This run uses the IHP SG13G2 PDK with a modified .lib file. The gates' delay, capacitance and power values were changed, so the results differ from those of the original IHP SG13G2. The other PDK files (.lef, .gds, wire RC) are unchanged.

**src/rtl/demux_fluxo_param_pkg.sv**
```systemverilog
`default_nettype none
// ============================================================================
// Module   : demux_fluxo_param_pkg
// Purpose  : Shared definitions for the 1-to-N_CH stream demultiplexer:
//            routing-mode encoding, default geometry and a select-width helper.
// Ports    : none (package)
// Revision : 1.0  initial release
// ============================================================================
package demux_fluxo_param_pkg;

  // Routing mode carried on auto_mode
  typedef enum logic {
    MODE_MANUAL = 1'b0,
    MODE_AUTO   = 1'b1
  } mode_e;

  // Default geometry used by the top level and by benches
  localparam int DEF_WIDTH = 8;
  localparam int DEF_N_CH  = 4;
  localparam int DEF_SEL_W = 2;

  // Width of a select/pointer able to address n channels
  function automatic int sel_width(input int n);
    return (n <= 1) ? 1 : $clog2(n);
  endfunction

endpackage
`default_nettype wire

```
**src/rtl/demux_fluxo_param_if.sv**
```systemverilog
`default_nettype none
// ============================================================================
// Module   : demux_fluxo_param_if
// Purpose  : Bundles the producer-side and consumer-side handshake/bus signals
//            of the stream demultiplexer.
// Ports    : in_valid/in_ready/in_data/sel/auto_mode  - producer side
//            out_valid/out_ready/out_data             - N_CH consumer channels
//            rr_ptr, sel_err                          - status
//            modport slave  : the demultiplexer
//            modport master : the environment (producer + consumers)
// Revision : 1.0  initial release
// ============================================================================
interface demux_fluxo_param_if #(
  parameter int WIDTH = 8,
  parameter int N_CH  = 4,
  parameter int SEL_W = 2
);

  logic                    in_valid;
  logic                    in_ready;
  logic [WIDTH-1:0]        in_data;
  logic [SEL_W-1:0]        sel;
  logic                    auto_mode;
  logic [N_CH-1:0]         out_valid;
  logic [N_CH-1:0]         out_ready;
  logic [N_CH*WIDTH-1:0]   out_data;
  logic [SEL_W-1:0]        rr_ptr;
  logic                    sel_err;

  modport slave (
    input  in_valid, in_data, sel, auto_mode, out_ready,
    output in_ready, out_valid, out_data, rr_ptr, sel_err
  );

  modport master (
    output in_valid, in_data, sel, auto_mode, out_ready,
    input  in_ready, out_valid, out_data, rr_ptr, sel_err
  );

endinterface
`default_nettype wire

```
**src/rtl/demux_fluxo_param_canal_reg.sv**
```systemverilog
`default_nettype none
// ============================================================================
// Module   : demux_fluxo_param_canal_reg
// Purpose  : One-entry valid/data holding register for a single output
//            channel. A load and a drain on the same edge replace the word
//            and keep the entry valid, giving full throughput.
// Ports    : clk, rst_n       - clock, asynchronous active-low reset
//            i_load, i_data   - write a new word at the next edge
//            i_ready          - consumer accepts the held word
//            o_valid, o_data  - held word
// Revision : 1.0  initial release
// ============================================================================
module demux_fluxo_param_canal_reg #(
  parameter int WIDTH = 8
) (
  input  logic             clk,
  input  logic             rst_n,
  input  logic             i_load,
  input  logic [WIDTH-1:0] i_data,
  input  logic             i_ready,
  output logic             o_valid,
  output logic [WIDTH-1:0] o_data
);

  logic             valid_d, valid_q;
  logic [WIDTH-1:0] data_d,  data_q;

  always_comb begin
    // A reload wins over a drain; otherwise the word leaves when accepted.
    valid_d = i_load | (valid_q & ~i_ready);
    // Data only moves on a load, so it is stable while stalled.
    data_d  = i_load ? i_data : data_q;
  end

  always_ff @(posedge clk or negedge rst_n) begin
    if (!rst_n) begin
      valid_q <= 1'b0;
      data_q  <= '0;
    end else begin
      valid_q <= valid_d;
      data_q  <= data_d;
    end
  end

  assign o_valid = valid_q;
  assign o_data  = data_q;

endmodule
`default_nettype wire

```
**src/rtl/demux_fluxo_param.sv**
```systemverilog
`default_nettype none
// ============================================================================
// Module   : demux_fluxo_param
// Purpose  : Registered 1-to-N_CH stream demultiplexer with valid/ready on the
//            input and on every output. Target channel is either chosen by
//            sel (manual) or by an internal round-robin pointer (auto).
//            Each channel owns a one-entry holding register, so latency is
//            one cycle and backpressure is per channel.
// Ports    : clk    - rising-edge clock
//            rst_n  - asynchronous active-low reset
//            bus    - demux_fluxo_param_if.slave (handshakes, data, status)
// Revision : 1.0  initial release
// ============================================================================
module demux_fluxo_param
  import demux_fluxo_param_pkg::*;
#(
  parameter int WIDTH = DEF_WIDTH,
  parameter int N_CH  = DEF_N_CH,
  parameter int SEL_W = DEF_SEL_W
) (
  input  logic                 clk,
  input  logic                 rst_n,
  demux_fluxo_param_if.slave   bus
);

  // SEL_W must be exactly wide enough to address every channel.
  if (SEL_W != sel_width(N_CH)) begin : g_param_chk
    $error("demux_fluxo_param: SEL_W does not match N_CH");
  end

  localparam logic [SEL_W-1:0] C_LAST_CH = SEL_W'(N_CH - 1);

  logic [SEL_W-1:0] w_tgt;
  logic [N_CH-1:0]  w_hit;
  logic [N_CH-1:0]  w_free;
  logic [N_CH-1:0]  w_load;
  logic             w_in_range;
  logic             w_in_ready;
  logic             w_accept;
  logic             w_auto;

  logic [SEL_W-1:0] rr_ptr_d, rr_ptr_q;
  logic             sel_err_d, sel_err_q;

  logic             w_ch_valid [N_CH];
  logic [WIDTH-1:0] w_ch_data  [N_CH];
  logic [N_CH-1:0]       w_out_valid;
  logic [N_CH*WIDTH-1:0] w_out_data;

  // --------------------------------------------------------------------------
  // Target decode and input handshake
  // --------------------------------------------------------------------------
  always_comb begin
    w_auto = (bus.auto_mode == MODE_AUTO);
    w_tgt  = w_auto ? rr_ptr_q : bus.sel;
    w_hit  = '0;
    w_free = '0;
    for (int k = 0; k < N_CH; k++) begin
      w_hit[k]  = (w_tgt == SEL_W'(k));
      // Free when empty or being emptied at this same edge.
      w_free[k] = ~w_ch_valid[k] | bus.out_ready[k];
    end
    // No channel matches only for a manual sel >= N_CH; rr_ptr never leaves range.
    w_in_range = |w_hit;
    // Out-of-range words are swallowed so the producer is never wedged.
    w_in_ready = ~w_in_range | (|(w_hit & w_free));
    w_accept   = bus.in_valid & w_in_ready;
    w_load     = {N_CH{w_accept}} & w_hit;
    sel_err_d  = bus.in_valid & ~w_auto & ~w_in_range;
  end

  // --------------------------------------------------------------------------
  // Round-robin pointer: moves only on accepted auto-mode transfers and is
  // left alone by mode changes.
  // --------------------------------------------------------------------------
  always_comb begin
    rr_ptr_d = rr_ptr_q;
    if (w_auto && w_accept) begin
      rr_ptr_d = (rr_ptr_q == C_LAST_CH) ? '0 : rr_ptr_q + SEL_W'(1);
    end
  end

  always_ff @(posedge clk or negedge rst_n) begin
    if (!rst_n) begin
      rr_ptr_q  <= '0;
      sel_err_q <= 1'b0;
    end else begin
      rr_ptr_q  <= rr_ptr_d;
      sel_err_q <= sel_err_d;
    end
  end

  // --------------------------------------------------------------------------
  // Per-channel holding registers
  // --------------------------------------------------------------------------
  for (genvar k = 0; k < N_CH; k++) begin : g_ch
    demux_fluxo_param_canal_reg #(
      .WIDTH (WIDTH)
    ) u_canal (
      .clk     (clk),
      .rst_n   (rst_n),
      .i_load  (w_load[k]),
      .i_data  (bus.in_data),
      .i_ready (bus.out_ready[k]),
      .o_valid (w_ch_valid[k]),
      .o_data  (w_ch_data[k])
    );
  end

  // Pack channel outputs; channel k occupies bits [k*WIDTH +: WIDTH].
  always_comb begin
    w_out_valid = '0;
    w_out_data  = '0;
    for (int k = 0; k < N_CH; k++) begin
      w_out_valid[k]               = w_ch_valid[k];
      w_out_data[k*WIDTH +: WIDTH] = w_ch_data[k];
    end
  end

  assign bus.in_ready  = w_in_ready;
  assign bus.out_valid = w_out_valid;
  assign bus.out_data  = w_out_data;
  assign bus.rr_ptr    = rr_ptr_q;
  assign bus.sel_err   = sel_err_q;

endmodule
`default_nettype wire

```
**src/flat_wrapper.sv**
```systemverilog
// flat-port wrapper written by rule: the top's interface ports become plain ports
module demux_fluxo_param_flat import demux_fluxo_param_pkg::*;
#(
  parameter int WIDTH = DEF_WIDTH,
  parameter int N_CH  = DEF_N_CH,
  parameter int SEL_W = DEF_SEL_W
)
  (clk, rst_n, bus_in_valid, bus_in_data, bus_sel, bus_auto_mode, bus_out_ready, bus_in_ready, bus_out_valid, bus_out_data, bus_rr_ptr, bus_sel_err);
  demux_fluxo_param_if #(.WIDTH(WIDTH), .N_CH(N_CH), .SEL_W(SEL_W)) bus_i ();
  input  logic clk;
  input  logic rst_n;
  input wire logic [$bits(bus_i.in_valid)-1:0] bus_in_valid;
  input wire logic [$bits(bus_i.in_data)-1:0] bus_in_data;
  input wire logic [$bits(bus_i.sel)-1:0] bus_sel;
  input wire logic [$bits(bus_i.auto_mode)-1:0] bus_auto_mode;
  input wire logic [$bits(bus_i.out_ready)-1:0] bus_out_ready;
  output wire logic [$bits(bus_i.in_ready)-1:0] bus_in_ready;
  output wire logic [$bits(bus_i.out_valid)-1:0] bus_out_valid;
  output wire logic [$bits(bus_i.out_data)-1:0] bus_out_data;
  output wire logic [$bits(bus_i.rr_ptr)-1:0] bus_rr_ptr;
  output wire logic [$bits(bus_i.sel_err)-1:0] bus_sel_err;
  assign bus_i.in_valid = bus_in_valid;
  assign bus_i.in_data = bus_in_data;
  assign bus_i.sel = bus_sel;
  assign bus_i.auto_mode = bus_auto_mode;
  assign bus_i.out_ready = bus_out_ready;
  assign bus_in_ready = bus_i.in_ready;
  assign bus_out_valid = bus_i.out_valid;
  assign bus_out_data = bus_i.out_data;
  assign bus_rr_ptr = bus_i.rr_ptr;
  assign bus_sel_err = bus_i.sel_err;
  demux_fluxo_param #(.WIDTH(WIDTH), .N_CH(N_CH), .SEL_W(SEL_W)) u_core (.clk(clk), .rst_n(rst_n), .bus(bus_i));
endmodule
```
**config.mk**
```make
export PLATFORM = ihp-sg13g2
export DESIGN_NAME = demux_fluxo_param_flat
export DESIGN_NICKNAME = d
export VERILOG_FILES = /design/src/rtl/demux_fluxo_param_pkg.sv /design/src/rtl/demux_fluxo_param_if.sv /design/src/rtl/demux_fluxo_param_canal_reg.sv /design/src/rtl/demux_fluxo_param.sv /design/src/flat_wrapper.sv
export SDC_FILE = /design/constraint.sdc
export NUM_CORES = 1
export LEC_CHECK = 0
export CAP_MARGIN = 5
export CORE_MARGIN = 25
export CORE_UTILIZATION = 50
export CTS_BUF_LIST = sg13g2_buf_8
export CTS_CLUSTER_SIZE = 8
export DETAILED_ROUTE_END_ITERATION = 8
export DONT_BUFFER_PORTS = 1
export LIB_FILES = /design/modified/sg13g2_stdcell_typ_1p20V_25C.lib
export PLACE_DENSITY = 0.8
export SLEW_MARGIN = 25
export SYNTH_ARGS = -nofsm -noshare
export SYNTH_HDL_FRONTEND = slang
export SYNTH_HIERARCHICAL = 1
export SYNTH_SLANG_ARGS = --single-unit
```
**constraint.sdc**
```tcl
create_clock -name clk -period 0.8 [get_ports clk]
set_input_delay 0 -clock clk [delete_from_list [all_inputs] [get_ports clk]]
set_output_delay 0 -clock clk [all_outputs]
set_load 0.03 [all_outputs]
```
**ihp-sg13g2_excerpts/config.mk**
```make
# Excerpt of ihp-sg13g2/config.mk
# A value set with ?= is a default, which the design's own settings replace.
export DONT_USE_CELLS += \
sg13g2_lgcp_1 \
sg13g2_sighold \
sg13g2_slgcp_1 \
sg13g2_dfrbp_2
export IO_PLACER_V ?= Metal2
export IO_PLACER_H ?= Metal3
export MIN_ROUTING_LAYER    ?= Metal2
export MAX_ROUTING_LAYER    ?= Metal5
```
**ihp-sg13g2_excerpts/tech.lef**
```lef
# Excerpt of ihp-sg13g2/lef/sg13g2_tech.lef
LAYER Metal2
  TYPE ROUTING ;
  DIRECTION VERTICAL ;
  PITCH 0.48 ;
  WIDTH 0.20 ;
END Metal2
LAYER Metal3
  TYPE ROUTING ;
  DIRECTION HORIZONTAL ;
  PITCH 0.42 ;
  WIDTH 0.20 ;
END Metal3
LAYER Metal4
  TYPE ROUTING ;
  DIRECTION VERTICAL ;
  PITCH 0.48 ;
  WIDTH 0.20 ;
END Metal4
LAYER Metal5
  TYPE ROUTING ;
  DIRECTION HORIZONTAL ;
  PITCH 0.42 ;
  WIDTH 0.20 ;
END Metal5
# Excerpt of ihp-sg13g2/lef/sg13g2_stdcell.lef
SITE CoreSite
  CLASS CORE ;
  SIZE 0.48 BY 3.78 ;
END CoreSite
```
**ihp-sg13g2_excerpts/setRC.tcl**
```tcl
# Excerpt of ihp-sg13g2/setRC.tcl
# Resistance in kohm and capacitance in pF, per um of wire. Final timing uses extracted values instead.
set_layer_rc -layer Metal2 -resistance 2.53519E-03 -capacitance 1.69121E-04
set_layer_rc -layer Metal3 -resistance 1.54329E-03 -capacitance 1.82832E-04
set_layer_rc -layer Metal4 -resistance 6.31424E-04 -capacitance 1.66454E-04
set_layer_rc -layer Metal5 -resistance 6.84051E-04 -capacitance 8.57431E-05
set_wire_rc -signal -resistance 2.07259E-03 -capacitance 1.73072E-04
set_wire_rc -clock -resistance 2.48603E-03 -capacitance 1.44812E-04
```
**ihp-sg13g2_excerpts/modified/cells.lib**
```liberty
/* modified .lib: these are not the original PDK's values */
/* Excerpt of the modified library that the flow read. It holds, for a selection of cell families,
   the type with the most instances after synthesis of the first run. It also covers part of the
   worst setup path after synthesis of the first run. Delay tables are given for some arcs of that
   path, cut to the rows and columns near its slews and loads. Where several tables fit an arc's
   edges, the slowest sets its delay; tables that set no delay on this path are left out. The other
   tables are samples, cut to their first index points. Everything else is left out. */
/* /design/modified/sg13g2_stdcell_typ_1p20V_25C.lib (modified) */
library (sg13g2_stdcell_typ_1p20V_25C) {
  delay_model : table_lookup;
  capacitive_load_unit (1,pf);
  leakage_power_unit : "1pW";
  time_unit : "1ns";
  voltage_unit : "1V";
  nom_voltage : 1.2;
  power_lut_template (POWER_7x7ds1) {
    variable_1 : input_transition_time;
    variable_2 : total_output_net_capacitance;
  }
  lu_table_template (TIMING_DELAY_7x7ds1) {
    variable_1 : input_net_transition;
    variable_2 : total_output_net_capacitance;
  }
  power_lut_template (passive_POWER_7x1ds1) {
    variable_1 : input_transition_time;
  }
  cell (sg13g2_a21o_1) {
    area : 12.7008;
    cell_leakage_power : 172.543;
    pin (X) {
      direction : "output";
      function : "((A1*A2)+B1)";
      timing () {
        related_pin : "A1";
        timing_sense : positive_unate;
        timing_type : combinational;
        cell_rise (TIMING_DELAY_7x7ds1) {
          index_1 ("0.0186, 0.0966, 0.174");
          index_2 ("0.001, 0.0234, 0.039");
          values ( \
            "0.0557304, 0.104507, 0.134876", \
            "0.0804837, 0.129347, 0.159701", \
            "0.0980262, 0.147664, 0.178042" \
          );
        }
      }
    }
    pin (A1) {
      direction : "input";
      capacitance : 0.00361438;
    }
    pin (A2) {
      direction : "input";
      capacitance : 0.00373376;
    }
    pin (B1) {
      direction : "input";
      capacitance : 0.00350007;
    }
  }
  cell (sg13g2_buf_16) {
    area : 45.36;
    cell_leakage_power : 1523.93;
    pin (X) {
      direction : "output";
      function : "A";
      timing () {
        related_pin : "A";
        timing_sense : positive_unate;
        timing_type : combinational;
        cell_rise (TIMING_DELAY_7x7ds1) {
          index_1 ("0.174, 0.3294, 0.6408");
          index_2 ("0.001, 0.3744");
          values ( \
            "0.0708156, 0.117125", \
            "0.0921192, 0.140983", \
            "0.121398, 0.176402" \
          );
        }
      }
      internal_power () {
        related_pin : "A";
        rise_power (POWER_7x7ds1) {
          index_1 ("0.0186, 0.0966");
          index_2 ("0.001, 0.3744");
          values ( \
            "0.0556681, 0.0619493", \
            "0.0547927, 0.0591525" \
          );
        }
      }
    }
    pin (A) {
      direction : "input";
      capacitance : 0.0165384;
    }
  }
  cell (sg13g2_dfrbpq_1) {
    area : 48.9888;
    cell_leakage_power : 342.046;
    pin (Q) {
      direction : "output";
      function : "IQ";
      timing () {
        related_pin : "CLK";
        timing_sense : non_unate;
        timing_type : rising_edge;
        cell_rise (TIMING_DELAY_7x7ds1) {
          index_1 ("0.0186, 0.0966, 0.174");
          index_2 ("0.039, 0.0648, 0.108");
          values ( \
            "0.140382, 0.178473, 0.241831", \
            "0.160661, 0.198562, 0.261962", \
            "0.174196, 0.212091, 0.275471" \
          );
        }
      }
    }
    pin (CLK) {
      direction : "input";
      capacitance : 0.00304665;
      internal_power () {
        rise_power (passive_POWER_7x1ds1) {
          index_1 ("0.0186, 0.0966, 0.174");
          values ( \
            "0.0118201, 0.0114067, 0.011435" \
          );
        }
      }
    }
    pin (D) {
      direction : "input";
      capacitance : 0.00156158;
    }
    pin (RESET_B) {
      direction : "input";
      capacitance : 0.00559533;
    }
    ff (IQ,IQN) {
      clear : "RESET_B'";
      clocked_on : "CLK";
      next_state : "D";
    }
  }
  cell (sg13g2_inv_1) {
    area : 5.4432;
    cell_leakage_power : 42.8422;
    pin (Y) {
      direction : "output";
      function : "!(A)";
      timing () {
        related_pin : "A";
        timing_sense : negative_unate;
        timing_type : combinational;
        cell_rise (TIMING_DELAY_7x7ds1) {
          index_1 ("0.0186, 0.0966");
          index_2 ("0.001, 0.0234, 0.039");
          values ( \
            "0.013984, 0.0577299, 0.0871332", \
            "0.0270867, 0.0866177, 0.117193" \
          );
        }
      }
    }
    pin (A) {
      direction : "input";
      capacitance : 0.00272408;
    }
  }
  cell (sg13g2_mux2_1) {
    area : 18.144;
    cell_leakage_power : 184.754;
    pin (X) {
      direction : "output";
      function : "(!S*A0)+(S*A1)";
      timing () {
        related_pin : "S";
        timing_sense : negative_unate;
        timing_type : combinational;
        when : "(A0 * !A1)";
        cell_fall (TIMING_DELAY_7x7ds1) {
          index_1 ("0.0186, 0.0966");
          index_2 ("0.001, 0.0234");
          values ( \
            "0.0859363, 0.126904", \
            "0.106635, 0.147558" \
          );
        }
      }
      internal_power () {
        related_pin : "S";
        rise_power (POWER_7x7ds1) {
          index_1 ("0.0186, 0.0966, 0.174");
          index_2 ("0.001, 0.0234");
          values ( \
            "0.00798756, 0.00832249", \
            "0.00790718, 0.00822512", \
            "0.00787972, 0.00813536" \
          );
        }
      }
    }
    pin (A0) {
      direction : "input";
      capacitance : 0.00314202;
    }
    pin (A1) {
      direction : "input";
      capacitance : 0.00325961;
    }
    pin (S) {
      direction : "input";
      capacitance : 0.00570685;
    }
  }
  cell (sg13g2_mux2_2) {
    area : 19.9584;
    pin (X) {
      direction : "output";
      function : "(!S*A0)+(S*A1)";
      timing () {
        related_pin : "A1";
        timing_sense : positive_unate;
        timing_type : combinational;
        cell_rise (TIMING_DELAY_7x7ds1) {
          index_1 ("0.0186, 0.0966");
          index_2 ("0.001, 0.0468");
          values ( \
            "0.0522894, 0.103875", \
            "0.0747243, 0.127154" \
          );
        }
      }
      timing () {
        related_pin : "S";
        timing_sense : negative_unate;
        timing_type : combinational;
        when : "(A0 * !A1)";
        cell_fall (TIMING_DELAY_7x7ds1) {
          index_1 ("0.0186, 0.0966, 0.174");
          index_2 ("0.001, 0.0468");
          values ( \
            "0.0991752, 0.147903", \
            "0.119857, 0.168741", \
            "0.133067, 0.181831" \
          );
        }
      }
    }
    pin (A0) {
      direction : "input";
      capacitance : 0.00313245;
    }
    pin (A1) {
      direction : "input";
      capacitance : 0.00324906;
    }
    pin (S) {
      direction : "input";
      capacitance : 0.00569766;
    }
  }
  cell (sg13g2_nand2_1) {
    area : 7.2576;
    cell_leakage_power : 67.4338;
    pin (Y) {
      direction : "output";
      function : "!(A*B)";
      timing () {
        related_pin : "A";
        timing_sense : negative_unate;
        timing_type : combinational;
        cell_rise (TIMING_DELAY_7x7ds1) {
          index_1 ("0.0186, 0.0966, 0.174");
          index_2 ("0.001, 0.0234, 0.039");
          values ( \
            "0.0172657, 0.0660138, 0.098873", \
            "0.0332163, 0.0984299, 0.132461", \
            "0.0411763, 0.124114, 0.16221" \
          );
        }
      }
    }
    pin (A) {
      direction : "input";
      capacitance : 0.00320338;
    }
    pin (B) {
      direction : "input";
      capacitance : 0.00330571;
    }
  }
  cell (sg13g2_nor2b_1) {
    area : 9.072;
    cell_leakage_power : 126.35;
    pin (Y) {
      direction : "output";
      function : "!(A+!B_N)";
    }
    pin (A) {
      direction : "input";
      capacitance : 0.00318659;
    }
    pin (B_N) {
      direction : "input";
      capacitance : 0.00246986;
    }
  }
  cell (sg13g2_nor4_1) {
    area : 10.8864;
    pin (Y) {
      direction : "output";
      function : "!(A+B+C+D)";
      timing () {
        related_pin : "D";
        timing_sense : negative_unate;
        timing_type : combinational;
        cell_rise (TIMING_DELAY_7x7ds1) {
          index_1 ("0.0186, 0.0966, 0.174");
          index_2 ("0.001, 0.0234");
          values ( \
            "0.0491849, 0.235072", \
            "0.0660609, 0.25265", \
            "0.0791685, 0.271351" \
          );
        }
      }
    }
    pin (A) {
      direction : "input";
      capacitance : 0.00325556;
    }
    pin (B) {
      direction : "input";
      capacitance : 0.00327327;
    }
    pin (C) {
      direction : "input";
      capacitance : 0.00323984;
    }
    pin (D) {
      direction : "input";
      capacitance : 0.00308752;
    }
  }
  cell (sg13g2_tielo) {
    area : 7.2576;
    cell_leakage_power : 42.8075;
    pin (L_LO) {
      direction : "output";
      function : "0";
    }
  }
  cell (sg13g2_xor2_1) {
    area : 14.5152;
    cell_leakage_power : 99.8012;
    pin (X) {
      direction : "output";
      function : "(A^B)";
      timing () {
        related_pin : "A";
        timing_sense : non_unate;
        timing_type : combinational;
        cell_rise (TIMING_DELAY_7x7ds1) {
          index_1 ("0.0186, 0.0966");
          index_2 ("0.001, 0.0234, 0.039");
          values ( \
            "0.0557899, 0.181134, 0.266981", \
            "0.0829726, 0.212579, 0.298706" \
          );
        }
      }
    }
    pin (A) {
      direction : "input";
      capacitance : 0.00672197;
    }
    pin (B) {
      direction : "input";
      capacitance : 0.00600866;
    }
  }
}
```
# results with the modified .lib
# == After elaboration in Yosys (flattened, before gate mapping) ==
# Cells that the tools add are included.
# classes
reduce_logical,4
add_sub_neg,1
bitwise_logic,28
muxes,2
n_eq_ne,4
# op_table
operator,n
inverter 1 bit,10
bitwise OR 1 bit,9
AND 4 bit,2
OR reduction 4 bit,2
AND 1 bit,7
"== test 2 bit, second input constant",3
2-to-1 mux 2 bit,2
"adder 2 x 1 -> 2 bit, second input constant",1
"== test 2 x 1 -> 1 bit, second input constant",1
zero test 2 bit,1
logical AND 1 bit,1
# totals
inputBits,18
out_inout_bits,40
elab_cells,49
ff_bits,39

# == Longest topological paths before layout ==
# Gate-level depths: netlist of the first run.
# logic_depth
ltp_word,8
ltp_mapped,5
ltp_nobuf,4

# == Cells and area by module ==
# The synthesis of the first run kept the hierarchy.
# modules_own_cells
module,cells_per_inst,instances,seq_area_each_um2,area_per_inst_um2
demux_fluxo_param_canal_reg,20,4,440.9,649.6
demux_fluxo_param,26,1,98.0,397.4

# == Least setup slack after synthesis of the first run ==
# No wires, ideal clock.
# synth_timing
kind,register to register
from,"register u_core.rr_ptr_q[1], in the netlist u_core/bus.rr_ptr[1]"
to,register u_core.g_ch[2].u_canal.data_q[0]
n_path_buf,1
period_less_slack_ps,772
setup_ps,62
arrival_time_ps,709
t_required_ps,738
path_stages_with_launch,6
slack_ps,28
path_cell_list,dfrbpq_1 -> mux2_2 -> mux2_2 -> nor4_1 -> buf_16 -> mux2_1
# synth_via
elab_chain_cells,7
elab_cells_between_ends,12
classes_between,eq/ne: 3; mux: 1; bitwise: 5; reduce/logical: 3
# synth_lines
element,line,source
from (decl),demux_fluxo_param.sv:42,"logic [SEL_W-1:0] rr_ptr_d, rr_ptr_q;"
from (signal assigned),demux_fluxo_param.sv:88,rr_ptr_q <= rr_ptr_d;
2-to-1 mux 2 bit (*),demux_fluxo_param.sv:55,w_tgt = w_auto ? rr_ptr_q : bus.sel;
"== test 2 x 1 -> 1 bit, or another cell as far along",demux_fluxo_param.sv:59,w_hit[k] = (w_tgt == SEL_W'(k));
AND 4 bit or OR reduction 4 bit (tied branches),"demux_fluxo_param.sv:66, demux_fluxo_param.sv:64",
OR reduction 4 bit or inverter 1 bit (tied branches),demux_fluxo_param.sv:66,w_in_ready = ~w_in_range | (|(w_hit & w_free));
bitwise OR 1 bit,demux_fluxo_param.sv:66,
AND 1 bit,demux_fluxo_param.sv:67,w_accept = bus.in_valid & w_in_ready;
AND 4 bit (*),demux_fluxo_param.sv:68,w_load = {N_CH{w_accept}} & w_hit;
net u_core.w_load[2],demux_fluxo_param.sv:36,logic [N_CH-1:0] w_load;
to (signal assigned),demux_fluxo_param_canal_reg.sv:41,data_q <= data_d;
to (decl),demux_fluxo_param_canal_reg.sv:26,"logic [WIDTH-1:0] data_d, data_q;"
# The timed path passes the listed nets; every way through them passes the cells marked *.
# A chain may end at the register's enable or synchronous reset.

# == Worst setup path after layout of the first run ==
# layout_timing
from,"register u_core.rr_ptr_q[1], in the netlist u_core/bus.rr_ptr[1]"
to,register u_core.g_ch[2].u_canal.data_q[6]
# The elaborated chain is that of the path after synthesis.

# == Use of the excerpt's cells after synthesis of the first run ==
# synth_cell_usage
cell_type,n,area_um2
dfrbpq_1,38,1861.6
mux2_1,32,580.6
inv_1,8,43.5
buf_16,4,181.4
mux2_2,4,79.8
a21o_1,4,50.8
nor2b_1,4,36.3
xor2_1,2,29.0
nor4_1,2,21.8
nand2_1,1,7.3
tielo,1,7.3
other types (4),6,96.2
all cells,106,2995.6

# == Slew, load and delay along the worst setup path after synthesis of the first run ==
# No wires, ideal clock.
# synth_path_start
kind,register to register
launch_clk_at_ns,0.0000
# synth_path_arcs
cell_type,arc,edge_in_out,in_slew_ns,fanout,output_load_pF,cell_delay_ns,t_out_ns
dfrbpq_1,CLK to Q,rise to rise,0.0000,3,0.0401,0.1372,0.1372
mux2_2,A1 to X,rise to rise,0.0901,6,0.0319,0.1082,0.2453
mux2_2,S to X,rise to fall,0.0519,1,0.0030,0.1101,0.3554
nor4_1,D to Y,fall to rise,0.0228,1,0.0168,0.1814,0.5368
buf_16,A to X,rise to rise,0.2318,9,0.0497,0.0849,0.6217
mux2_1,S to X,rise to fall,0.0216,1,0.0016,0.0878,0.7095
# synth_path_end
arrival_time_ns,0.7095
t_required_ns,0.7376
slack_ns,0.0282

# results with the modified .lib
==> out/results.txt, run 1 <==
The flow ran to the end, and the final reports show no timing, DRC or antenna violations. The peak fanout along the critical path works out to 6. The prevailing post-synth register cell is sg13g2_dfrbpq_1. A synthesized cell averages 28.3 µm². The tools report the total half-perimeter wirelength after legalization and detailed placement as 4460 µm. The startpoint identified for the worst hold timing path is bus_out_ready[2]. At the worst endpoint, the arrival time is 770 ps. Power share of the combinational group: 0.148. The smallest clock period supported by the final layout is computed as 737 ps. Clock insertion delay at the later pin of the skew report: 90 ps. Dividing total power by cell area gives a power density of 2270 mW/mm². The routed layout has 940 vias. The run gives 0.0162 mm² as the die footprint.

The number of resized instances in the post-cts repair step was 0; the core outline area was 0.00581 mm². Once layout is done, the placed cells without fillers occupy 0.00335 mm². The run gives 39 as the largest net degree at the start of global routing. Dividing the detail-routed via count by the number of cells gives 6.57. The run gives 0 as the max-fanout violation count. The detail route stage leaves a number of antenna-violating nets equal to 0. Metal2 is the most crowded layer. The initialized floorplan defines 20 standard-cell rows. Max-cap violations in this run came to 0. On the final layout, the worst clock skew is 2.59 ps. The max-slew violation count came out at 0. At the end of routability-driven placement, the weighted congestion stood at 0.552. The area share of the leading cell type in the synthesized netlist works out to 0.621.

The endpoint type of the worst setup path is a register. The starting utilization of the core area came out at 0.516. STA classifies the critical path startpoint as a register. The clock passes through at most 2 buffers. In the post-synthesis netlist, the biggest area contributors are sg13g2_dfrbpq_1 62%, sg13g2_mux2_1 19%, sg13g2_buf_16 6.1%. TritonCTS built the clock tree. Total negative slack: 0 ps. The run gives 0.117 as the global routing usage on Metal2. The worst hold margin was 9.06 ps. The first global-routing pass estimated 8040 µm of wire. The run gives 58 as the boundary pin count. For the portion of the post-synthesis area used by sequential elements, the log shows 0.621. The width of the die is 127 µm, and the number of standard cells after synthesis is 106. The remaining global-route overflow was 0.

Yosys instantiated no cell more often than sg13g2_dfrbpq_1. Dividing the detail-routed wire length by the instance count gives 40.9 µm. The number of DRC markers in iteration 0 is 45, and the setup slack at placement is 72.1 ps. Clock-pin slew was measured on the worst setup and hold paths at 20 ps. The count of warnings emitted by yosys is 8.

Counting instances in the post-synthesis netlist gives the leading cell types as 38 x sg13g2_dfrbpq_1, 32 x sg13g2_mux2_1, 8 x sg13g2_inv_1. The mux contribution to synthesized area works out to 0.233. The tools report the initial antenna violation count as 0. The logs give 124 for the post-synth net total and 0.939 for the normalized max-slew margin.

The number of flip-flops and latches in the synthesized netlist was 38; the share of the clock period used by the worst path after layout was 0.922. In the routed design, unresolved DRC markers number 0. The H-tree was split into 3 levels. The number of hold-slack violations in the final timing report was 0. Tracing the worst setup path back leads to its startpoint at u_core/bus.rr_ptr[1].

The final layout contains routed wiring with a total length of 5850 µm. The internal cell power is 5.36 mW. The main combinational cell family by area after synthesis was multiplexers. The switching portion of total power works out to 0.293. Share of layout cells above drive strength 1: 0.105. The reported net switching power was 2.22 mW. The tightest min-delay check is of the input port to register type. Input and output buffers added on the ports amount to 0.

The logs give 0.0499 for the aggregate global-route resource usage and 10.2 mV for the peak supply drop. In this run the cell area measured after placement is 0.00291 mm². The number of antenna diodes in the final layout is 0.

The simple-gate portion of the synthesized area works out to 0.0388. The fraction of power consumed by sequential logic was 0.700; the summed instance area of the synthesized netlist was 0.00300 mm². Buffers added to address setup during post-CTS repair amount to 0.

The tools report the clock root buffer as sg13g2_buf_8. Setup repair after global routing left no endpoint under its margin. Setup violations remaining at the end of the flow were counted as 0. The die is 127 µm tall. At the pin with the least slew margin, the transition time is 152 ps.

Number of global-route vias before repair: 983. The count of cell types in the netlist is 15, and the post-layout net count is 161. Data on the critical path is required at its endpoint by 830 ps.

Critical path class: register to register. The growth of design area from synthesis to finish is 11.7%, and the standby leakage power is 137 nW. sg13g2_dfrbpq_1 takes more of the synthesized area than any other cell. Setup slack closes at 62.6 ps. The parity-gate share of the synthesized area counting xor and xnor cells is 0.00969, and the Metal4 track demand over resource is 0. The total clock buffers created by CTS was 9. After clock tree synthesis, the flow added hold-fix buffers numbering 9.

The number of search-and-repair iterations in the first detailed-routing pass is 4, and the compound-cell area share of the yosys netlist is 0.0170. The tools report the reg-to-reg startpoint as u_core/bus.rr_ptr[1]. The run gives 0.0858 as the Metal3 usage.

Across the placement rows, the number of tap cells is 0. The relative contribution of the clock network to total power came out at 0.152. For this design, the sink count on the clock tree is 38. Derived from the worst setup path, the maximum achievable clock frequency is 1.36 GHz.
==> critical path, cell delays in order (launching register included) <==
cell	delay, ps
sg13g2_dfrbpq_1	90
sg13g2_mux2_2	100
sg13g2_mux2_2	120
sg13g2_nor4_1	130
sg13g2_buf_1	130
sg13g2_mux2_1	110
==> path summary, 6_finish.rpt <==
kind | to | slack [ps] | depth (start not counted)
max | u_core/g_ch[2].u_canal/o_data[6] | 60 | 5
min | u_core/g_ch[2].u_canal/o_valid | 9 | 2
max reg2reg | u_core/g_ch[2].u_canal/o_data[6] | 60 | 5
min reg2reg | u_core/g_ch[3].u_canal/o_data[0] | 220 | 1
max in group asynchronous | u_core/g_ch[3].u_canal/o_data[3] | 340 | 3
min in group asynchronous | u_core/g_ch[3].u_canal/o_data[0] | 270 | 2
==> sequential cells by signal, summed over array words and instances, names as in the netlist <==
signal                       flops
u_core/g_ch.u_canal/o_data      32
u_core/g_ch.u_canal/o_valid      4
u_core/bus.rr_ptr                2
==> kinds of logic after synthesis <==
group | Yosys count
buffers and inverters | 13
DFF | 38
xor gates and xnor gates | 2
and+or+nand+nor | 11
other | 1
AOI/OAI and AO/OA | 4
muxes | 37
==> layer usage <==
metal / share of wire / wire (µm) / vias up
Metal4: 0.0058 / 34 / 0
Metal3: 0.48 / 2810 / 11
Metal2: 0.51 / 3010 / 457
Metal5: 0 / 0 / -
Metal1: - / - / 472
==> power groups by stage <==
stage	registers [mW]	logic, mW	clock network (mW)
2_1_floorplan	5.22	0.859	0
3_3_place_gp	5.34	1.03	0
3_5_place_dp	5.34	1.07	0
4_1_cts	5.35	1.13	1.16
5_1_grt	5.41	1.22	1.25
6_report	5.31	1.12	1.15
==> layout make-up <==
cell class / count / area [µm²]
tie: 1 / 7.26
multi-input combinational: 54 / 894
inverter: 8 / 43.5
clock buffer: 9 / 212
clock inverter: 2 / 10.9
sequential: 38 / 1860
fill: 278 / 2460
timing repair buffer: 31 / 316
==> cell usage in the layout, fill, tap and decap left out, types with 4 or more instances in the layout <==
cell type,Yosys,final
sg13g2_mux2_1,32,32
sg13g2_inv_1,8,10
sg13g2_dfrbpq_1,38,38
sg13g2_buf_8,0,9
sg13g2_a21o_1,4,4
sg13g2_buf_1,1,21
sg13g2_mux2_2,4,4
sg13g2_nor2b_1,4,4
sg13g2_dlygate4sd3_1,0,10
==> stage by stage <==
stage / instances / total power [mW] / utilization
global route: 143 / 7.88 / 0.576
finish: 143 / 7.58 / 0.576
detailed placement: 115 / 6.42 / 0.501
CTS: 135 / 7.64 / 0.565
global placement: 115 / 6.37 / 0.501
floorplan: 106 / 6.08 / -
No activity file was read; power rests on OpenSTA's default activity.
==> run 2, diff against run 1 <==
==> constraint.sdc (replaced) <==
create_clock -name clk -period 0.8 [get_ports clk]
set_input_delay 0 -clock clk [delete_from_list [all_inputs] [get_ports clk]]
set_output_delay 0 -clock clk [all_outputs]
set_load 0.02 [all_outputs]
# results with the modified .lib
==> run 2 against run 1 <==
Net effect: register-to-register slack improved by 30 ps; critical path depth unchanged; hold slack better by 0.89 ps; fmax grew 3.5%; total power shrank 5.0%; sequential cell count did not move; first-iteration DRC count down 31%; global-route usage down 0.12 points; core utilization shrank 0.84 points; sequential power shrank 4.0%; cell count is 4.9% lower; combinational power shrank 13%; highest routed layer unchanged.
==> out/results.txt, run 2 (synthesis results as in run 1) <==
For the fmax, the log shows 1.40 GHz (+3.5%). The final routed DRC violation total came out at 0 (unchanged). The vertical die dimension was 127 µm (unchanged); the number of standard-cell rows in the floorplan was 20 (unchanged). The slowest stage of the critical path is the sg13g2_dfrbpq_1 cell. The wire length of the first global-routing pass was 7960 µm (-1.1%). Clock edge transition at the registers on the reported setup and hold paths: 20 ps (about the same). The power density relative to cell area is 2180 mW/mm² (-3.6%). The maximum clock skew at final layout was 1.84 ps (-0.747 ps). Leading cell type in the layout, fill and taps excluded: sg13g2_dfrbpq_1. The cell count after placement was 110 (-4.3%); the arrival time of the worst setup path was 740 ps (-30 ps).

Clock tree synthesis selected as its root buffer the cell sg13g2_buf_8. The maximum count of clock buffers along a single path was 2 (unchanged); the total of fill cells in the finished design was 290 (+4.3%). The number of cells traversed by the worst hold path works out to 2 (unchanged).

The wire length reported by the detailed router is 5760 µm (-1.5%). Number of nets still failing antenna checks after routing: 0 (unchanged). The remaining global-route overflow is 0 (unchanged), and the worst setup slack for register-to-register paths is 90 ps (+30 ps). The worst setup path is captured at a register. In this run the most critical hold path is launched from bus_out_ready[3].

The tap cell instance count was 0 (unchanged); the clock insertion delay at the later pin of the skew report was 90 ps (about the same). Max-fanout violation count: 0 (unchanged). The transition at the pin with the smallest max-transition slack was 145 ps (-7.18 ps). The time the final worst path needs with I/O delays and setup was 712 ps (-25.2 ps); the detail-routed net length per standard cell was 42.3 µm (+3.6%). The number of DRC markers in iteration 0 was 31 (-31%). The worst setup path is launched from a register. TritonCTS built the clock tree.

The count of final setup violators was 0 (unchanged); the share of the clock period used by the worst path after layout was 0.890 (-0.0315). Max-slew violation count: 0 (unchanged). Setup repair after global routing left no endpoint under its margin. The via count of the routed design came out at 913 (-2.9%). The logs give 0.0162 mm² (unchanged) for the die footprint and 0.516 (unchanged) for the starting utilization of the core area. The worst-case hold path end point was u_core/g_ch[3].u_canal/o_valid. The number of diodes added for antenna fixing came out at 0 (unchanged). The critical path goes through mux2_2, nand2_1, nor3_1, buf_1, mux2_1. Reg-to-reg startpoint: u_core/bus.rr_ptr[0]. The peak fanout along the critical path works out to 5 (-1). The number of violations of the max-capacitance limit is 0 (unchanged). The normalized max-slew margin came out at 0.942 (+0.00286). The logs give 0.552 (about the same) for the global placer's final weighted congestion and 0.0487 (-0.00120) for the aggregate global-route resource usage. The critical path in this run is classified as register to register. The standby leakage power was 138 nW (+0.70%); the number of hold-slack violations in the final timing report was 0 (unchanged). The boundary pin count came out at 58 (unchanged).

The destination of the worst register-to-register timing path was u_core/g_ch[3].u_canal/o_data[6]. The path class of the lowest-slack min-delay path was input port to register. The flip-flop count of the largest register, all copies and words added is 32 (unchanged), and the width of the die is 127 µm (unchanged). The run gives 0 (unchanged) as the initial antenna violation count. The tools report the level count of the clock H-tree as 3 (unchanged). The total clock buffers created by CTS was 9 (unchanged); the biggest cell delay along the critical path was 140 ps (about the same).

The cell depth of the worst flop-to-flop path was 5 (unchanged). The required time of the critical path was 830 ps (about the same); the count of buffers from port buffering was 0 (unchanged). Clock sink total: 38 (unchanged). The total half-perimeter wirelength after legalization and detailed placement was 4440 µm (-0.27%); the largest net degree at the start of global routing was 39 (unchanged).

The per-cell via count in the routed design came out at 6.71 (+2.1%). The share of layout cells above drive strength 1 came out at 0.118 (+0.0128). The post-layout net count is 154 (-4.3%). The number of search-and-repair iterations in the first detailed-routing pass came out at 4 (unchanged). The library cells used most frequently in the layout, excluding fill and tap cells, are 38 x sg13g2_dfrbpq_1, 32 x sg13g2_mux2_1, 15 x sg13g2_buf_1, 10 x sg13g2_inv_1. The number of global-route vias before repair was 983 (unchanged). The peak supply drop was 10.5 mV (+3.2%); the number of non-filler instances in the completed layout was 136 (-4.9%).

Core outline area: 0.00581 mm² (unchanged). The run finished with clean final reports. The tools report the total negative slack as 0 ps (unchanged). From synthesis to final layout, the design area changed by 10.1%.
run 2: power breakdown:
group | internal [mW] | switching [mW]
logic | 0.596 | 0.375
clock network | 0.639 | 0.492
registers | 4.11 | 0.991
run 2: metrics by stage:
stage	instance area, µm²	utilization	hold WS (ps)	total power [mW]	setup slack (ps)
after floorplan	3000	-	51.4	5.75	49.2
after global placement	2870	0.495	73.1	6.01	88.2
after detailed placement	2870	0.495	69.0	6.06	51.4
after CTS	3240	0.558	5.93	7.27	42.8
after global routing	3300	0.568	2.95	7.51	43.1
final	3300	0.568	9.95	7.20	87.8
run 2: final cells by class:
class                   instances  area, µm²  share of cell area
clock inverters                 2       10.9             0.00330
tie cells                       1       7.26             0.00220
multi-input cells              54        905               0.275
repair buffers                 24        256              0.0776
inverters                       8       43.5              0.0132
clock buffers                   9        212              0.0644
flip-flops and latches         38       1860               0.565
run 2: worst max path at each step:
stage                              start                          endpoint  slack (ps)  cells after the start
floorplan           u_core/bus.rr_ptr[1]  u_core/g_ch[2].u_canal/o_data[0]          50                      5
global placement    u_core/bus.rr_ptr[1]  u_core/g_ch[2].u_canal/o_data[6]          90                      5
detailed placement  u_core/bus.rr_ptr[1]  u_core/g_ch[2].u_canal/o_data[0]          50                      5
CTS                 u_core/bus.rr_ptr[1]  u_core/g_ch[2].u_canal/o_data[0]          40                      5
global route        u_core/bus.rr_ptr[1]  u_core/g_ch[3].u_canal/o_data[2]          40                      5
finish              u_core/bus.rr_ptr[0]  u_core/g_ch[3].u_canal/o_data[6]          90                      5
run 2: layer usage:
metal   wire, µm  GRT usage  vias up
Metal1         -          -      458
Metal2      3050      0.118      446
Metal3      2670     0.0807        9
Metal4        44          0        0
Metal5         0          0        -
run 2: worst max-delay path: cells and delay by family, from the launching register on:
kind                   cells  cell delay (ps)
buffers and inverters      1              120
DFF                        1              140
muxes                      2              210
and+or+nand+nor            2              180
run 2: repair_timing:
item	in CTS	in global routing
hold buffers	9	0
setup endpoints to repair	0	4
setup buffers	0	0
endpoints found under the hold margin	70	0
resized for setup	0	1
==> run 3, diff against run 2 <==
--- a/config.mk
+++ b/config.mk
@@ -9,6 +9,7 @@
 export CORE_MARGIN = 25
 export CORE_UTILIZATION = 50
 export CTS_BUF_LIST = sg13g2_buf_8
+export CTS_CLUSTER_DIAMETER = 80
 export CTS_CLUSTER_SIZE = 8
 export DETAILED_ROUTE_END_ITERATION = 8
 export DONT_BUFFER_PORTS = 1
==> constraint.sdc (replaced) <==
create_clock -name clk -period 0.9 [get_ports clk]
set_input_delay 0 -clock clk [delete_from_list [all_inputs] [get_ports clk]]
set_output_delay 0 -clock clk [all_outputs]
set_load 0.02 [all_outputs]
# results with the modified .lib
==> run 3 against run 2 <==
Net effect: non-clock buffer count is 1 lower; design area is 0.55% lower; fmax is 7.3% lower; wire length is 0.56% lower; sequential share of layout area is 0.31 points higher; cell count is 0.74% lower; count of clock-buffer cells in the layout stayed put; sequential cell count stayed put; core utilization is 0.31 points lower; critical path type unchanged; via count is 2.6% lower; highest routed layer unchanged.
==> out/results.txt, run 3 (synthesis results as in run 1) <==
The run finished with clean final reports. The run gives 138 nW (+0.27%) as the standby leakage power. The number of resized instances in the post-cts repair step was 0 (unchanged).

Leaving out fill and tap cells, the most frequent cells in the layout are 38 x sg13g2_dfrbpq_1, 32 x sg13g2_mux2_1, 14 x sg13g2_buf_1, 10 x sg13g2_inv_1. The logs give 800 ps (+60 ps) for the arrival time of the worst setup path and 0 (unchanged) for the initial antenna violation count. The share of the clock period used by the worst path after layout is 0.854 (-0.0364), and the number of DRC markers in iteration 0 is 46 (+48%).

For the max-slew violation count, the log shows 0 (unchanged). Setup repair after global routing left no endpoint under its margin. Following the worst setup path forward leads to its endpoint at u_core/g_ch[2].u_canal/o_data[6].

The total setup buffers inserted after CTS was 0 (unchanged). The post-cts hold buffer count is 9 (unchanged). The clock insertion delay at the later pin of the skew report was 90 ps (about the same). Global placer's final weighted congestion: 0.544 (-1.4%). The number of violations of the max-capacitance limit was 0 (unchanged); the share of layout cells above drive strength 1 was 0.111 (-0.00654). The required time of the critical path came out at 930 ps (+100 ps).

The clock root buffer was sg13g2_buf_8. The max-fanout violation count came out at 0 (unchanged). The total clock buffers created by CTS was 9 (unchanged). The largest net degree at the start of global routing was 39 (unchanged); the standard cell area after detailed placement was 0.00286 mm² (-0.25%).

The tools report the Metal3 usage as 0.0776 (-0.00311). The tools report the launching instance or port of the critical path as u_core/bus.rr_ptr[1]. Vertical die dimension: 127 µm (unchanged).

Clock edge transition at the registers on the reported setup and hold paths: 20 ps (about the same). The logs give 0 (unchanged) for the Metal4 track demand over resource and 58 (unchanged) for the boundary pin count. Total half-perimeter wirelength after legalization and detailed placement: 4380 µm (-1.3%). In this run the critical register-to-register path is captured at u_core/g_ch[2].u_canal/o_data[6]. Power density relative to cell area: 1950 mW/mm² (-11%). The tools report the number of hold-slack violations in the final timing report as 0 (unchanged). The number of global-route vias before repair was 939 (-4.5%); the final design area excluding fillers was 0.00328 mm² (-0.55%). For the starting utilization of the core area, the log shows 0.516 (unchanged). The total negative slack came out at 0 ps (unchanged).

The count of buffers from port buffering was 0 (unchanged); the overall power after layout was 6.39 mW (-11%). The run gives 0 (unchanged) as the number of diodes added for antenna fixing. The reg-to-reg startpoint is u_core/bus.rr_ptr[1]. The transition at the pin with the smallest max-transition slack was 142 ps (-2.94 ps). For the remaining global-route overflow, the log shows 0 (unchanged).

The number of search-and-repair iterations in the first detailed-routing pass was 2 (-2). The tools report the tap cell instance count as 0 (unchanged). The worst setup path is of the register to register kind.

Cell depth of the worst flop-to-flop path: 5 (unchanged). The library cell used most frequently in the layout, excluding fill and tap cells, is sg13g2_dfrbpq_1. The fmax is 1.30 GHz (-7.3%). For the final routed DRC violation total, the log shows 0 (unchanged). The width of the die was 127 µm (unchanged). Path class of the lowest-slack min-delay path: input port to register. The peak supply drop came out at 10.2 mV (-2.9%). The run gives 5730 µm (-0.56%) as the wire length reported by the detailed router. The count of final setup violators was 0 (unchanged). The detail-routed net length per standard cell is 42.4 µm (+0.18%), and the core outline area is 0.00581 mm² (unchanged).

For the number of nets still failing antenna checks after routing, the log shows 0 (unchanged). The layer with the highest usage after global routing is Metal2. Maximum clock skew at final layout: 0.899 ps (-0.939 ps). The flip-flop count of the largest register, all copies and words added came out at 32 (unchanged). The post-layout net count came out at 153 (-0.65%). TritonCTS built the clock tree. The number of standard-cell rows in the floorplan is 20 (unchanged), and the level count of the clock H-tree is 3 (unchanged). The per-cell via count in the routed design works out to 6.59 (-1.9%).

The time the final worst path needs with I/O delays and setup was 768 ps (+56.3 ps). STA classifies the critical path endpoint as a register. The growth of design area from synthesis to finish works out to 9.45%. The via count of the routed design was 889 (-2.6%); the die footprint was 0.0162 mm² (unchanged). Global routing usage on Metal2: 0.125 (+0.00640). The worst setup slack for register-to-register paths came out at 130 ps (+40 ps). The maximum count of clock buffers along a single path is 2 (unchanged). The peak fanout along the critical path works out to 6 (+1).

The aggregate global-route resource usage is 0.0492 (+0.000506). The logs give 38 (unchanged) for the clock sink total and 0.943 (+0.00117) for the normalized max-slew margin. The wire length of the first global-routing pass was 8050 µm (+1.2%).

The nature of the critical path startpoint was a register.
run 3: cell count changes in the layout (fill, tap and decap cells not counted):
cell / previous run / this run
sg13g2_buf_1: 15 / 14
sg13g2_nor4_1: 1 / 2
sg13g2_nor4_2: 1 / 0
run 3: metrics by stage:
step / cells / setup slack, ps / hold slack [ps] / utilization
after floorplan: 106 / 149 / 51.4 / -
after global placement: 109 / 152 / 71.5 / 0.493
after detailed placement: 109 / 129 / 75.4 / 0.493
after CTS: 129 / 125 / 6.38 / 0.557
after global routing: 135 / 85.2 / 9.23 / 0.565
final: 135 / 132 / 9.67 / 0.565
run 3: layout make-up:
class | instances | area (µm²)
fillers | 288 | 2530
clock inverters | 2 | 10.9
inverters | 8 | 43.5
tie cells | 1 | 7.26
repair buffers | 23 | 249
multi-input cells | 54 | 894
clock buffers | 9 | 212
flip-flops and latches | 38 | 1860
run 3: worst max-delay path: stages (launching register included):
cell and delay [ps]:
sg13g2_dfrbpq_1 140, sg13g2_mux2_2 110, sg13g2_mux2_2 110, sg13g2_nor4_1 110
sg13g2_buf_1 120, sg13g2_mux2_1 110
run 3: how the worst min path moves through the flow:
stage	startpoint	to	slack (ps)	cells after the start
after floorplan	rst_n	u_core/bus.rr_ptr[0]	50	0
after detailed placement	rst_n	u_core/g_ch[0].u_canal/o_data[6]	80	0
final	bus_out_ready[3]	u_core/g_ch[3].u_canal/o_valid	10	2
after global routing	bus_out_ready[2]	u_core/g_ch[2].u_canal/o_valid	9	2
after global placement	rst_n	u_core/g_ch[0].u_canal/o_data[2]	70	0
after CTS	bus_out_ready[2]	u_core/g_ch[2].u_canal/o_valid	6	2
run 3: power breakdown:
| group | switching (mW) | total (mW) | internal (mW) |
|---|---|---|---|
| Clock | 0.441 | 1.01 | 0.568 |
| Combinational | 0.302 | 0.824 | 0.522 |
| Sequential | 0.907 | 4.56 | 3.65 |
run 3: routing by layer:
metal / wire [µm] / share of wire
Metal2: 3070 / 0.54
Metal3: 2660 / 0.46
Metal4: 6 / 0.0010
Metal5: 0 / 0
